$ cat config.mk
export PLATFORM = asap7
export DESIGN_NAME = controlador_desalojo
export DESIGN_NICKNAME = d
export VERILOG_FILES = /design/src/rtl/controlador_desalojo.sv
export SDC_FILE = /design/constraint.sdc
export NUM_CORES = 1
export LEC_CHECK = 0
export BUFFER_PORTS_ARGS = -buffer_cell BUFx2_ASAP7_75t_R
export CORE_MARGIN = 2.5
export CORE_UTILIZATION = 47
export CORNER = TC
export DETAILED_ROUTE_END_ITERATION = 8
export PLACE_DENSITY = 0.79
export SLEW_MARGIN = 5
export SYNTH_ARGS = -nofsm -noshare
export SYNTH_HDL_FRONTEND = slang
export SYNTH_SLANG_ARGS = --single-unit
export TNS_END_PERCENT = 10
$ cat constraint.sdc
# times in ps, capacitances in fF
create_clock -name clk -period 260 [get_ports clk]
set_clock_uncertainty 10 [all_clocks]
set_input_delay 52 -clock clk [delete_from_list [all_inputs] [get_ports clk]]
set_output_delay 52 -clock clk [all_outputs]
set_load 1 [all_outputs]
$ cat src/rtl/controlador_desalojo.sv
// Eviction/refill engine for one 4-way cache set: picks a victim, writes it back if dirty, refills it from memory.
// Define EVICT_STATS_EN to add saturating eviction and writeback-line counters.
module controlador_desalojo #(
  parameter int  TAG_W      = 8,
  parameter int  DATA_W     = 32,
  parameter int  LINE_WORDS = 4,
  localparam int WB         = $clog2(LINE_WORDS)
) (
  input  logic                  clk,
  input  logic                  rst,
  input  logic                  miss_valid,
  output logic                  miss_ready,
  input  logic [TAG_W-1:0]      miss_tag,
  input  logic                  wr_hit,
  input  logic [1:0]            wr_hit_way,
  output logic [3:0]            way_valid,
  output logic [3:0]            way_dirty,
  output logic [4*TAG_W-1:0]    way_tag,
  input  logic [1:0]            victim_way,
  output logic                  arr_we,
  output logic [1:0]            arr_way,
  output logic [WB-1:0]         arr_word,
  output logic [DATA_W-1:0]     arr_wdata,
  input  logic [DATA_W-1:0]     arr_rdata,
  output logic                  mem_req_valid,
  input  logic                  mem_req_ready,
  output logic                  mem_req_we,
  output logic [TAG_W+WB-1:0]   mem_req_addr,
  output logic [DATA_W-1:0]     mem_wdata,
  input  logic                  mem_rdata_valid,
  input  logic [DATA_W-1:0]     mem_rdata,
  output logic                  done,
  output logic [1:0]            done_way
`ifdef EVICT_STATS_EN
  ,
  output logic [15:0]           evict_cnt,
  output logic [15:0]           wb_cnt
`endif
);

  typedef enum logic [2:0] {
    S_IDLE, S_WB_RD, S_WB_REQ, S_FILL_REQ, S_FILL_WAIT, S_UPDATE
  } state_t;

  localparam logic [WB-1:0] LAST = WB'(LINE_WORDS - 1);

  state_t                   state_q, state_d;
  logic [3:0]               valid_q, valid_d;
  logic [3:0]               dirty_q, dirty_d;
  logic [3:0][TAG_W-1:0]    tag_q, tag_d;
  logic [1:0]               victim_q;
  logic                     vic_valid_q;
  logic [TAG_W-1:0]         old_tag_q;
  logic [TAG_W-1:0]         miss_tag_q;
  logic [WB-1:0]            k_q, j_q, r_q;
  logic [DATA_W-1:0]        hold_q;
  logic                     first_q;

  logic [1:0]               pick_way;
  logic                     pick_dirty;
  logic                     accept;
  logic                     wr_eff;
  logic                     fill_rx;

  // Lowest-index invalid way wins; the policy choice applies only to a full set.
  always_comb begin
    pick_way = victim_way;
    for (int i = 3; i >= 0; i--) begin
      if (!valid_q[i]) pick_way = 2'(i);
    end
  end

  assign accept     = miss_valid && (state_q == S_IDLE);
  assign wr_eff     = wr_hit && valid_q[wr_hit_way] &&
                      !((state_q != S_IDLE) && (wr_hit_way == victim_q));
  assign pick_dirty = dirty_q[pick_way] || (wr_eff && (wr_hit_way == pick_way));
  assign fill_rx    = mem_rdata_valid &&
                      ((state_q == S_FILL_REQ) || (state_q == S_FILL_WAIT));

  // NOTE: every always_comb assigns defaults first so no path can infer a latch.
  always_comb begin
    valid_d = valid_q;
    dirty_d = dirty_q;
    tag_d   = tag_q;
    if (wr_eff) dirty_d[wr_hit_way] = 1'b1;
    if (state_q == S_UPDATE) begin
      valid_d[victim_q] = 1'b1;
      dirty_d[victim_q] = 1'b0;
      tag_d[victim_q]   = miss_tag_q;
    end
  end

  // NOTE: sequential state uses non-blocking assignments so all flops see pre-edge values.
  always_ff @(posedge clk) begin
    if (rst) begin
      state_q <= S_IDLE;
    end else begin
      state_q <= state_d;
    end
  end

  always_comb begin
    state_d = state_q;
    case (state_q)
      S_IDLE:      if (accept) state_d = pick_dirty ? S_WB_RD : S_FILL_REQ;
      S_WB_RD:     state_d = S_WB_REQ;
      S_WB_REQ:    if (mem_req_ready) state_d = (k_q == LAST) ? S_FILL_REQ : S_WB_RD;
      S_FILL_REQ:  if (mem_req_ready && (j_q == LAST)) state_d = S_FILL_WAIT;
      S_FILL_WAIT: if (mem_rdata_valid && (r_q == LAST)) state_d = S_UPDATE;
      S_UPDATE:    state_d = S_IDLE;
      default:     state_d = S_IDLE;
    endcase
  end

  always_comb begin
    miss_ready    = 1'b0;
    mem_req_valid = 1'b0;
    mem_req_we    = 1'b0;
    mem_req_addr  = {miss_tag_q, j_q};
    arr_we        = 1'b0;
    arr_word      = r_q;
    done          = 1'b0;
    done_way      = 2'd0;
    case (state_q)
      S_IDLE:      miss_ready = 1'b1;
      S_WB_RD:     arr_word   = k_q;
      S_WB_REQ: begin
        arr_word      = k_q;
        mem_req_valid = 1'b1;
        mem_req_we    = 1'b1;
        mem_req_addr  = {old_tag_q, k_q};
      end
      S_FILL_REQ: begin
        mem_req_valid = 1'b1;
        arr_we        = mem_rdata_valid;
      end
      S_FILL_WAIT: arr_we = mem_rdata_valid;
      S_UPDATE: begin
        done     = 1'b1;
        done_way = victim_q;
      end
      default: ;
    endcase
  end

  assign arr_way   = victim_q;
  assign arr_wdata = mem_rdata;
  // The array word is only valid in the first WB_REQ cycle; later cycles replay the held copy.
  assign mem_wdata = first_q ? arr_rdata : hold_q;

  // NOTE: the per-way state is plain flops, so it is cleared on reset like any other register.
  always_ff @(posedge clk) begin
    if (rst) begin
      valid_q     <= '0;
      dirty_q     <= '0;
      tag_q       <= '0;
      victim_q    <= '0;
      vic_valid_q <= 1'b0;
      old_tag_q   <= '0;
      miss_tag_q  <= '0;
      k_q         <= '0;
      j_q         <= '0;
      r_q         <= '0;
      hold_q      <= '0;
      first_q     <= 1'b0;
    end else begin
      valid_q <= valid_d;
      dirty_q <= dirty_d;
      tag_q   <= tag_d;
      first_q <= (state_q == S_WB_RD);
      if (first_q) hold_q <= arr_rdata;
      if (accept) begin
        victim_q    <= pick_way;
        vic_valid_q <= valid_q[pick_way];
        old_tag_q   <= tag_q[pick_way];
        miss_tag_q  <= miss_tag;
        k_q         <= '0;
        j_q         <= '0;
        r_q         <= '0;
      end
      if ((state_q == S_WB_REQ) && mem_req_ready)   k_q <= k_q + WB'(1);
      if ((state_q == S_FILL_REQ) && mem_req_ready) j_q <= j_q + WB'(1);
      if (fill_rx)                                  r_q <= r_q + WB'(1);
    end
  end

  assign way_valid = valid_q;
  assign way_dirty = dirty_q;
  assign way_tag   = tag_q;

`ifdef EVICT_STATS_EN
  logic [15:0] evict_cnt_q, wb_cnt_q;

  always_ff @(posedge clk) begin
    if (rst) begin
      evict_cnt_q <= '0;
      wb_cnt_q    <= '0;
    end else begin
      if ((state_q == S_UPDATE) && vic_valid_q && (evict_cnt_q != 16'hFFFF))
        evict_cnt_q <= evict_cnt_q + 16'd1;
      if ((state_q == S_WB_REQ) && mem_req_ready && (k_q == LAST) && (wb_cnt_q != 16'hFFFF))
        wb_cnt_q <= wb_cnt_q + 16'd1;
    end
  end

  assign evict_cnt = evict_cnt_q;
  assign wb_cnt    = wb_cnt_q;
`endif

endmodule
==> results of run 1 <==
-- how the worst max path moves through the flow --
stage / endpoint
after detailed placement: old_tag_q[1]$_SDFFE_PP0P_
final: mem_req_addr[5]
after CTS: mem_req_addr[1]
after global routing: mem_req_addr[1]
after global placement: old_tag_q[1]$_SDFFE_PP0P_
after floorplan: old_tag_q[2]$_SDFFE_PP0P_
-- worst reg2reg max path, delay by kind of cell, from the launching register on --
kind,cells,stage delay (ps)
DFF,1,77
buffers and inverters,1,30
AOI/OAI and AO/OA,4,112
and+or+nand+nor,2,40
-- cells in the mapped netlist (7+ instances only) --
cell      instances  area share (%)
AO21x1           12             1.4
AOI21x1           9             1.4
INVx1            68             4.0
BUFx2            54             5.3
NAND2x1         106              13
OR3x1            10             1.2
BUFx6f            7             1.4
DFFHQNx1        100              39
AND2x2           52             6.1
AND3x1           11             1.3
OAI21x1          35             5.5
OA21x2           27             3.7
OA211x2          56             8.8
-- area by class of cell --
type	instances	area [um^2]	share of cell area, %
clock inverter	3	0.219	0.240
timing repair buffer	205	17.5	19.2
multi-input combinational	356	36.7	40.3
inverter	69	3.22	3.54
tap	90	2.62	2.88
sequential	100	29.2	32.0
clock buffer	13	1.57	1.73
-- where the power goes --
group / total, mW / internal [mW] / switching (mW)
clock network: 0.268 / 0.117 / 0.151
logic: 0.700 / 0.367 / 0.333
registers: 0.579 / 0.538 / 0.0412
total: 1.55 / 1.02 / 0.525
-- routing by layer --
| metal | share of wire [%] | wire, um |
|---|---|---|
| M4 | 17 | 320 |
| M3 | 43 | 806 |
| M6 | 0.053 | 1 |
| M2 | 35 | 661 |
| M5 | 5.3 | 100 |
| M7 | 0 | 0 |
-- what timing repair did --
action                                 CTS  global route
pin swaps                               16            11
cloned                                   1             0
setup endpoints to repair              105           114
hold buffers                             0             7
setup buffers                            1             4
endpoints found under the hold margin    0             7
resized for setup                       25            28
-- kinds of logic (layout without fill, tap and decap cells) --
group | after synthesis | after routing | share of synthesized area [%]
AOI/OAI and AO/OA | 149 | 149 | 23.0
xor gates and xnor gates | 4 | 4 | 0.866
buffers and inverters | 139 | 290 | 12.2
DFF | 100 | 100 | 39.3
and+or+nand+nor | 203 | 203 | 24.6
-- placed cells by master (no fill, tap or decap), drive strengths merged --
cell type	instances
OR2	2
OA211	56
OR3	11
DFFHQN	100
NOR2	9
AOI211	1
OAI21	35
AO21	12
OR4	4
OA21	27
AOI221	1
BUF	218
INV	72
OAI22	5
AND3	11
AND2	54
AND4	5
XNOR2	4
NAND2	107
AOI21	9
AO221	3
-- state kept, by name (all words and copies together) (netlist names) --
register    flops
way_valid       4
r_q             2
miss_tag_q      8
state_q         3
arr_way         2
first_q         1
k_q             2
j_q             2
hold_q         32
way_dirty       4
way_tag        32
old_tag_q       8
==> reports/results.ini, run 1 <==
[sta]
finalHoldViolCount = 0
timing.hold.ws_ps = 3.96
drv_slew = 0
worst_pin_slew_ps = 75.0
rsz0062_at_grt = yes
max_freq_ghz = 2.95
fin_crit_sh_pct = 131
setup_tns_ps = -3126
min_period_ps = 339
finalSetupViolCount = 99
slew_headroom_pct = 76.6
setup_slack_ps = -79.3

[cells_and_area]
finish.utilization_pct = 60.1
area_growth_pct = 22.8
design_area_um2 = 91.0
n_antenna_cell = 0
instances_no_fill = 836
drive_gt1_share_pct = 52.5
nNetsFinal = 823
num-fill-cells = 711

[clock_tree]
clock_path_buffers = 2
clockRootBuffer = BUFx4
cts_tree = done
cts_sinks = 100
h-tree-depth = 3
path_clk_slew_ps = 28
cts_buffers = 9
clock_latency_ps = 67

[worst_setup_path]
reg2reg_depth = 7
path_delay_family = buffers and inverters
worstPathArrival_ps = 277
path_depth = 8
cp.required_ps = 198
slowest_delay_ps = 64
cp-start-kind = flip-flop
crit_path_start = state_q[1]$_SDFFE_PP0P_
crit_chain = INVx2 > AND2x4 > NAND2x2 > INVx3 > BUFx12f > NAND2x2 > OA21x2 > BUFx3
timing.rr.start = way_valid[1]$_SDFFE_PP0P_
path_buf_inv = 4
crit_type = reg2out
critPathCaptureType = primary output
path_max_fanout = 7
cpMostUsedCell = NAND2x2
crit_slowest_cell = DFFHQNx1
r2r-end = old_tag_q[1]$_SDFFE_PP0P_
reg2reg_slack_ps = -19

[placed_design]
dp_hpwl_um = 1500
placed_cells = 807
portBuffers = 142
routabilityCongestion = 0.588
pre_cts_slack_ps = -33.1
place_area_um2 = 86.5

[grt]
grt_busiest_layer = M2
m3_usage_pct = 12.9
grt_max_degree = 39
grt_pass1_wl_um = 2810
grt_overflow = 0
grtUsagem2_pct = 14.8
grt_pass1_vias = 5200
grt_use_m4_pct = 5.01
gr-usage-all-layers_pct = 7.22

[power]
peakVddDrop_uv = 4650
power_mw = 1.55
power_leakage_nw = 99.3
p_per_area_nw_per_um2 = 17000

[yosys]
ys_ff_latch = 100
yosysWarnings = 1
syn_nets = 677
netlist_area_um2 = 74.1
synth_async_sr_flop_share_pct = 0
synthCells = 595
ys_seq_area_share_pct = 39.3
avgSynthCellArea_um2 = 0.125
synth_ff_type = DFFHQNx1
ys_types = 30

[floorplanning]
die_area_um2 = 308
die_y_um = 17.6
io_pins = 207
start_util_pct = 48.9
core_area_um2 = 152
die_x_um = 17.6
rows = 45

[routing]
drc = 0
via_count = 5633
wl_per_cell_um = 2.26
dr.first_iter.drc_count = 161
dr.pass1.iters = 4
drtAntennaViolNets = 0
totalWireLength_um = 1890
viasPerCell = 6.74

[hold_path]
min_path_cells = 2
hold_path_end = miss_tag_q[2]$_SDFFE_PP0P_
min-delay-start = miss_tag[2]
hold_class = in2reg

[flow_run]
maxCapViolCount = 0

[outcome]
status = finished, violations left
violations = negative setup slack

Note: power is estimated with default switching activity, not from simulation.
==> run 2, diff against run 1 <==
- ABC_AREA: unset -> 1
- CORE_UTILIZATION: 47 -> 46
- CTS_CLUSTER_SIZE: unset -> 20
- PLACE_DENSITY: 0.79 -> 0.78
==> reports/results.ini, run 2 <==
[routing]
via_count = 5464  ; -3.0%
totalWireLength_um = 1800  ; -4.7%
dr.pass1.iters = 3  ; -1
dr.first_iter.drc_count = 100  ; -38%
wl_per_cell_um = 2.19  ; -3.2%
drc = 0  ; unchanged
viasPerCell = 6.64  ; -1.5%
drtAntennaViolNets = 0  ; unchanged

[yosys]
ys_ff_latch = 100  ; unchanged
yosysWarnings = 1  ; unchanged
avgSynthCellArea_um2 = 0.124  ; -0.43%
ys_types = 31  ; +3.3%
synth.area.top_cells = DFFHQNx1 (40%), AO21x1 (8.5%), AOI21x1 (7.7%)
synth_ff_type = DFFHQNx1
synth_top_cell_area_share_pct = 40.1  ; +0.71 points
synth_async_sr_flop_share_pct = 0  ; unchanged
synth_top_cell_by_area = DFFHQNx1
synthCells = 587  ; -1.3%
synthMostInstantiatedCell = DFFHQNx1
netlist_area_um2 = 72.8  ; -1.8%
synthTopCellsByCount = DFFHQNx1 (100), AO21x1 (71), NAND2x1 (63)
ys_seq_area_share_pct = 40.1  ; +0.71 points
syn_nets = 669  ; -1.2%

[sta]
max_freq_ghz = 3.00  ; +1.9%
rsz0062_at_grt = yes
min_period_ps = 333  ; -6.38 ps
slew_headroom_pct = 59.4  ; -17 points
finalSetupViolCount = 68  ; -31%
setup_slack_ps = -72.9  ; +6.38 ps
fin_crit_sh_pct = 128  ; -2.5 points
worst_pin_slew_ps = 130  ; +55.0 ps
timing.hold.ws_ps = 4.61  ; +0.649 ps
drv_slew = 0  ; unchanged
finalHoldViolCount = 0  ; unchanged

[placed_design]
place_area_um2 = 84.2  ; -2.6%
dp_hpwl_um = 1430  ; -4.8%
routabilityCongestion = 0.555  ; -5.6%
portBuffers = 142  ; unchanged

[floorplanning]
die_area_um2 = 309  ; +0.25%
die_y_um = 17.6  ; +0.13%
start_util_pct = 47.8  ; -1.1 points
die_x_um = 17.6  ; +0.13%
rows = 45  ; unchanged
io_pins = 207  ; unchanged
core_area_um2 = 152  ; +0.43%

[clock_tree]
h-tree-depth = 3  ; unchanged
clock_path_buffers = 2  ; unchanged
clockRootBuffer = BUFx4
cts_sinks = 100  ; unchanged
path_clk_slew_ps = 28  ; about the same
cts_tree = done
cts_buffers = 9  ; unchanged
clock_latency_ps = 68  ; about the same

[cells_and_area]
nNetsFinal = 810  ; -1.6%
mostFrequentLayoutCells = BUFx2 (145), DFFHQNx1 (99), AO21x1 (70)
drive_gt1_share_pct = 46.2  ; -6.3 points
n_antenna_cell = 0  ; unchanged
area_growth_pct = 22.4
num-fill-cells = 796  ; +12%
final_common_cell = BUFx2
design_area_um2 = 89.1  ; -2.2%

[worst_setup_path]
path_max_fanout = 4  ; -3
critPathCaptureType = primary output
cp-start-kind = flip-flop
worstPathArrival_ps = 271  ; -6 ps
crit_type = reg2out
reg2reg_depth = 6  ; -1
cp.required_ps = 198  ; about the same

[power]
peakVddDrop_uv = 4400  ; -5.2%
power_leakage_nw = 90.6  ; -8.8%
p_per_area_nw_per_um2 = 19100  ; +13%

[grt]
gr-usage-all-layers_pct = 6.87  ; -0.35 points
grt_max_degree = 45  ; +15%
grt_pass1_vias = 5070  ; -2.5%
grt_pass1_wl_um = 2670  ; -4.9%
grt_overflow = 0  ; unchanged

[outcome]
violations = negative setup slack
status = finished, violations left

[hold_path]
hold_class = in2reg
min_path_cells = 2  ; unchanged

[flow_run]
maxCapViolCount = 0  ; unchanged

==> run 2: changes by cell type in the layout (fill, tap and decap cells not counted), moves of 7 or more <==
cell	previous run	this run
BUFx2	133	145
NAND2x1	98	63
NOR2x1	5	24
BUFx3	56	35
OA211x2	56	9
OA21x2	27	49
OR3x1	10	0
AOI21x1	9	48
NAND2x2	9	1
AO21x1	12	70
OAI21x1	35	11
AND2x2	48	36
AOI22x1	0	7
==> run 2: cell families after synthesis <==
group                  share of synthesized area [%]
AO/OA/AOI/OAI                                   28.3
XOR/XNOR                                       0.901
buffers and inverters                           12.3
flip-flops                                      40.1
AND/OR/NAND/NOR                                 18.4
==> run 2: worst paths after layout <==
kind | from | end | slack, ps
setup / recovery | state_q[0]$_SDFFE_PP0P_ | arr_word[0] | -73
hold / removal | miss_tag[6] | miss_tag_q[6]$_SDFFE_PP0P_ | 5
setup reg to reg | state_q[2]$_SDFFE_PP0P_ | old_tag_q[1]$_SDFFE_PP0P_ | -22
hold reg to reg | way_tag[25]$_SDFFE_PP0P_ | way_tag[25]$_SDFFE_PP0P_ | 42
==> run 2: critical path: stages (launching register included) <==
cell	delay (ps)
DFFHQNx1	70
INVx2	21
AND3x1	32
AO21x2	26
NOR2x1	12
AO21x1	24
BUFx3	18
==> run 2: what timing repair did <==
action / 4_1_cts / 5_1_grt
setup endpoints to repair: 68 / 76
hold endpoints to repair: 2 / 5
setup buffers: 3 / 3
pin swaps: 4 / 3
gates resized for setup: 16 / 17
hold buffers: 2 / 5
gates cloned: 1 / 0
==> run 2: metal layers <==
layer | vias to the layer above | track usage (%) | wire length [um]
M6 | 0 | 0.220 | 4
M4 | 131 | 3.61 | 238
M1 | 2147 | - | -
M5 | 16 | 2.99 | 119
M7 | - | 0 | 0
M3 | 351 | 12.9 | 782
M2 | 2819 | 14.1 | 657
==> run 2: layout make-up <==
class	count	area [um^2]	area share, %
well taps	90	2.62	2.95
clock buffers	14	2.19	2.46
repair buffers	194	15.9	17.8
multi-input cells	352	35.2	39.5
inverters	71	3.57	4.01
flip-flops and latches	100	29.2	32.8
clock inverters	2	0.394	0.442
==> run 2: stage by stage <==
| step | instances | util, % | setup WS (ps) | power (mW) | TNS (ps) |
|---|---|---|---|---|---|
| global route | 823 | 58.5 | -80.9 | 1.76 | -3226 |
| finish | 823 | 58.5 | -72.9 | 1.70 | -2630 |
| CTS | 815 | 57.8 | -69.4 | 1.70 | -2707 |
| floorplan | 587 | - | 2.03 | 1.14 | 0 |
| detailed placement | 793 | 55.3 | -7.00 | 1.34 | -47.7 |
| global placement | 793 | 55.3 | -3.45 | 1.33 | -9.50 |
==> run 2: power by group <==
group | leakage, nW | internal (mW) | total [mW] | switching, mW
logic | 65.2 | 0.400 | 0.761 | 0.361
registers | 22.1 | 0.566 | 0.615 | 0.0495
clock network | 3.24 | 0.170 | 0.327 | 0.157
==> run 3, diff against run 2 <==
- CORE_UTILIZATION: 46 -> 50
- PLACE_DENSITY: 0.78 -> 0.8
- TNS_END_PERCENT: 10 -> unset
- clock period: 260 -> 390 ps (I/O delays scaled with it)
==> reports/results.ini, run 3 (synthesis gave the netlist of run 2 again) <==
[power]
peakVddDrop_uv = 3530  ; -20%
switchingPower_mw = 0.357  ; -37%
seqPwrFrac_pct = 40.3  ; +4.2 points
power.combinational.fraction_pct = 41.1  ; -3.6 points
power_leakage_nw = 80.4  ; -11%
p_per_area_nw_per_um2 = 12500  ; -35%
switching_share_pct = 34.4  ; +1.1 points
intPower_mw = 0.680  ; -40%
power_mw = 1.04  ; -39%
pwr-share-clk_pct = 18.6  ; -0.6 points

[sta]
setup_slack_ps = 14.9  ; +87.8 ps
finalSetupViolCount = 0  ; -100%
fin_crit_sh_pct = 96.2
worst_pin_slew_ps = 208  ; +77.7 ps
finalHoldViolCount = 0  ; unchanged
max_freq_ghz = 2.67
drv_slew = 0  ; unchanged
slew_headroom_pct = 35.1  ; -24 points
timing.hold.ws_ps = 28.7  ; +24.1 ps
rsz0062_at_grt = no
min_period_ps = 375
setup_tns_ps = 0  ; +2630 ps

[placed_design]
pre_cts_slack_ps = 66.0  ; +73.0 ps
routabilityCongestion = 0.536  ; -3.5%
portBuffers = 142  ; unchanged
dp_hpwl_um = 1360  ; -5.0%

[worst_setup_path]
worstPathArrival_ps = 287  ; +16 ps
critPathCaptureType = primary output
reg2reg_slack_ps = 84  ; +106 ps
crit_type = reg2out
cp.required_ps = 302  ; +104 ps
cp-start-kind = flip-flop
path_max_fanout = 23  ; +19

[grt]
grt_pass1_vias = 4738  ; -6.5%
gr-usage-all-layers_pct = 7.18  ; +0.31 points
grt_max_degree = 57  ; +27%
grt_pass1_wl_um = 2630  ; -1.7%
grt_overflow = 0  ; unchanged

[routing]
totalWireLength_um = 1750  ; -2.8%
wl_per_cell_um = 2.26  ; +3.1%
drc = 0  ; unchanged
via_count = 5223  ; -4.4%
dr.pass1.iters = 4  ; +1
dr.first_iter.drc_count = 108  ; +8.0%
drtAntennaViolNets = 0  ; unchanged
viasPerCell = 6.73  ; +1.4%

[floorplanning]
core_area_um2 = 139  ; -8.6%
die_y_um = 17.1  ; -2.9%
io_pins = 207  ; unchanged
rows = 43  ; -4.4%
die_area_um2 = 291  ; -5.8%
start_util_pct = 52.3  ; +4.5 points
die_x_um = 17.1  ; -2.9%

[clock_tree]
cts_tree = done
cts_buffers = 9  ; unchanged
cts_sinks = 100  ; unchanged
path_clk_slew_ps = 29  ; about the same
clock_path_buffers = 2  ; unchanged
clock_latency_ps = 67  ; about the same
clockRootBuffer = BUFx4
h-tree-depth = 3  ; unchanged

[outcome]
status = completed

[cells_and_area]
num-fill-cells = 737  ; -7.4%
drive_gt1_share_pct = 41.3  ; -4.9 points
nNetsFinal = 767  ; -5.3%
n_antenna_cell = 0  ; unchanged
seq_area_um2 = 29.2  ; about the same
multi_input_area_um2 = 34.7  ; -1.5%
mostFrequentLayoutCells = BUFx2 (144), DFFHQNx1 (97), AO21x1 (70)
area_growth_pct = 14.3
final_common_cell = BUFx2
finish.utilization_pct = 59.8  ; +1.3 points

[hold_path]
hold_class = in2reg

[flow_run]
maxCapViolCount = 0  ; unchanged

==> run 3: cell count changes in the layout (fill, tap and decap cells not counted), moves of 2 or more <==
cell	change
BUFx3	-28
INVx1	+5
AND3x4	-2
INVx2	-5
NOR2x2	-2
DFFHQNx1	-2
AND3x1	+5
INVx6	+2
DFFHQNx2	+2
NOR2x1	+2
AND3x2	-3
BUFx6f	-12
==> run 3: per-stage QoR <==
step	instance area, um^2	cells
2_1_floorplan	72.8	587
3_3_place_gp	80.8	757
3_5_place_dp	80.8	757
4_1_cts	83.0	774
5_1_grt	83.2	776
6_report	83.2	776
==> run 3: worst max-delay path, stage by stage (launching register included) <==
cell and delay (ps):
DFFHQNx1 78, AND3x1 33, BUFx4f 36, NOR2x1 18, AO21x1 25, BUFx2 20
==> run 3: cell type report <==
| cell class | count | area share (%) |
|---|---|---|
| Multi-Input combinational cell | 352 | 41.7 |
| Inverter | 71 | 4.19 |
| Sequential cell | 100 | 35.1 |
| Clock buffer | 13 | 2.05 |
| Tap cell | 86 | 3.01 |
| Timing Repair Buffer | 151 | 13.6 |
| Clock inverter | 3 | 0.368 |
==> run 3: power groups by stage <==
stage | Clock, mW | Combinational, mW | Sequential (mW)
after floorplan | 0 | 0.336 | 0.424
after CTS | 0.194 | 0.425 | 0.419
after detailed placement | 0 | 0.417 | 0.435
after global routing | 0.204 | 0.451 | 0.421
after global placement | 0 | 0.413 | 0.434
final | 0.193 | 0.426 | 0.418
==> run 3: metal layers <==
layer	part of all wire (%)	routed length (um)	global-route usage (%)	up-vias
M6	0	0	0.0423	0
M1	-	-	-	2061
M5	7.1	125	3.03	4
M2	34	595	14.4	2688
M3	42	741	13.0	325
M4	16	289	4.97	145
M7	0	0	0	-
==> run 3: path summary, 6_finish.rpt <==
check,to,depth (start not counted),from
setup / recovery,mem_req_addr[3],5,state_q[2]$_SDFFE_PP0P_
hold / removal,miss_tag_q[6]$_SDFFE_PP0P_,2,miss_tag[6]
setup reg to reg,way_tag[12]$_SDFFE_PP0P_,5,state_q[2]$_SDFFE_PP0P_
hold reg to reg,way_tag[27]$_SDFFE_PP0P_,1,way_tag[27]$_SDFFE_PP0P_
==> run 3: what timing repair did <==
item	CTS	global route
hold buffers	0	0
gates resized for setup	2	2
endpoints found under the setup margin	10	9
setup buffers	1	2
endpoints found under the hold margin	0	0
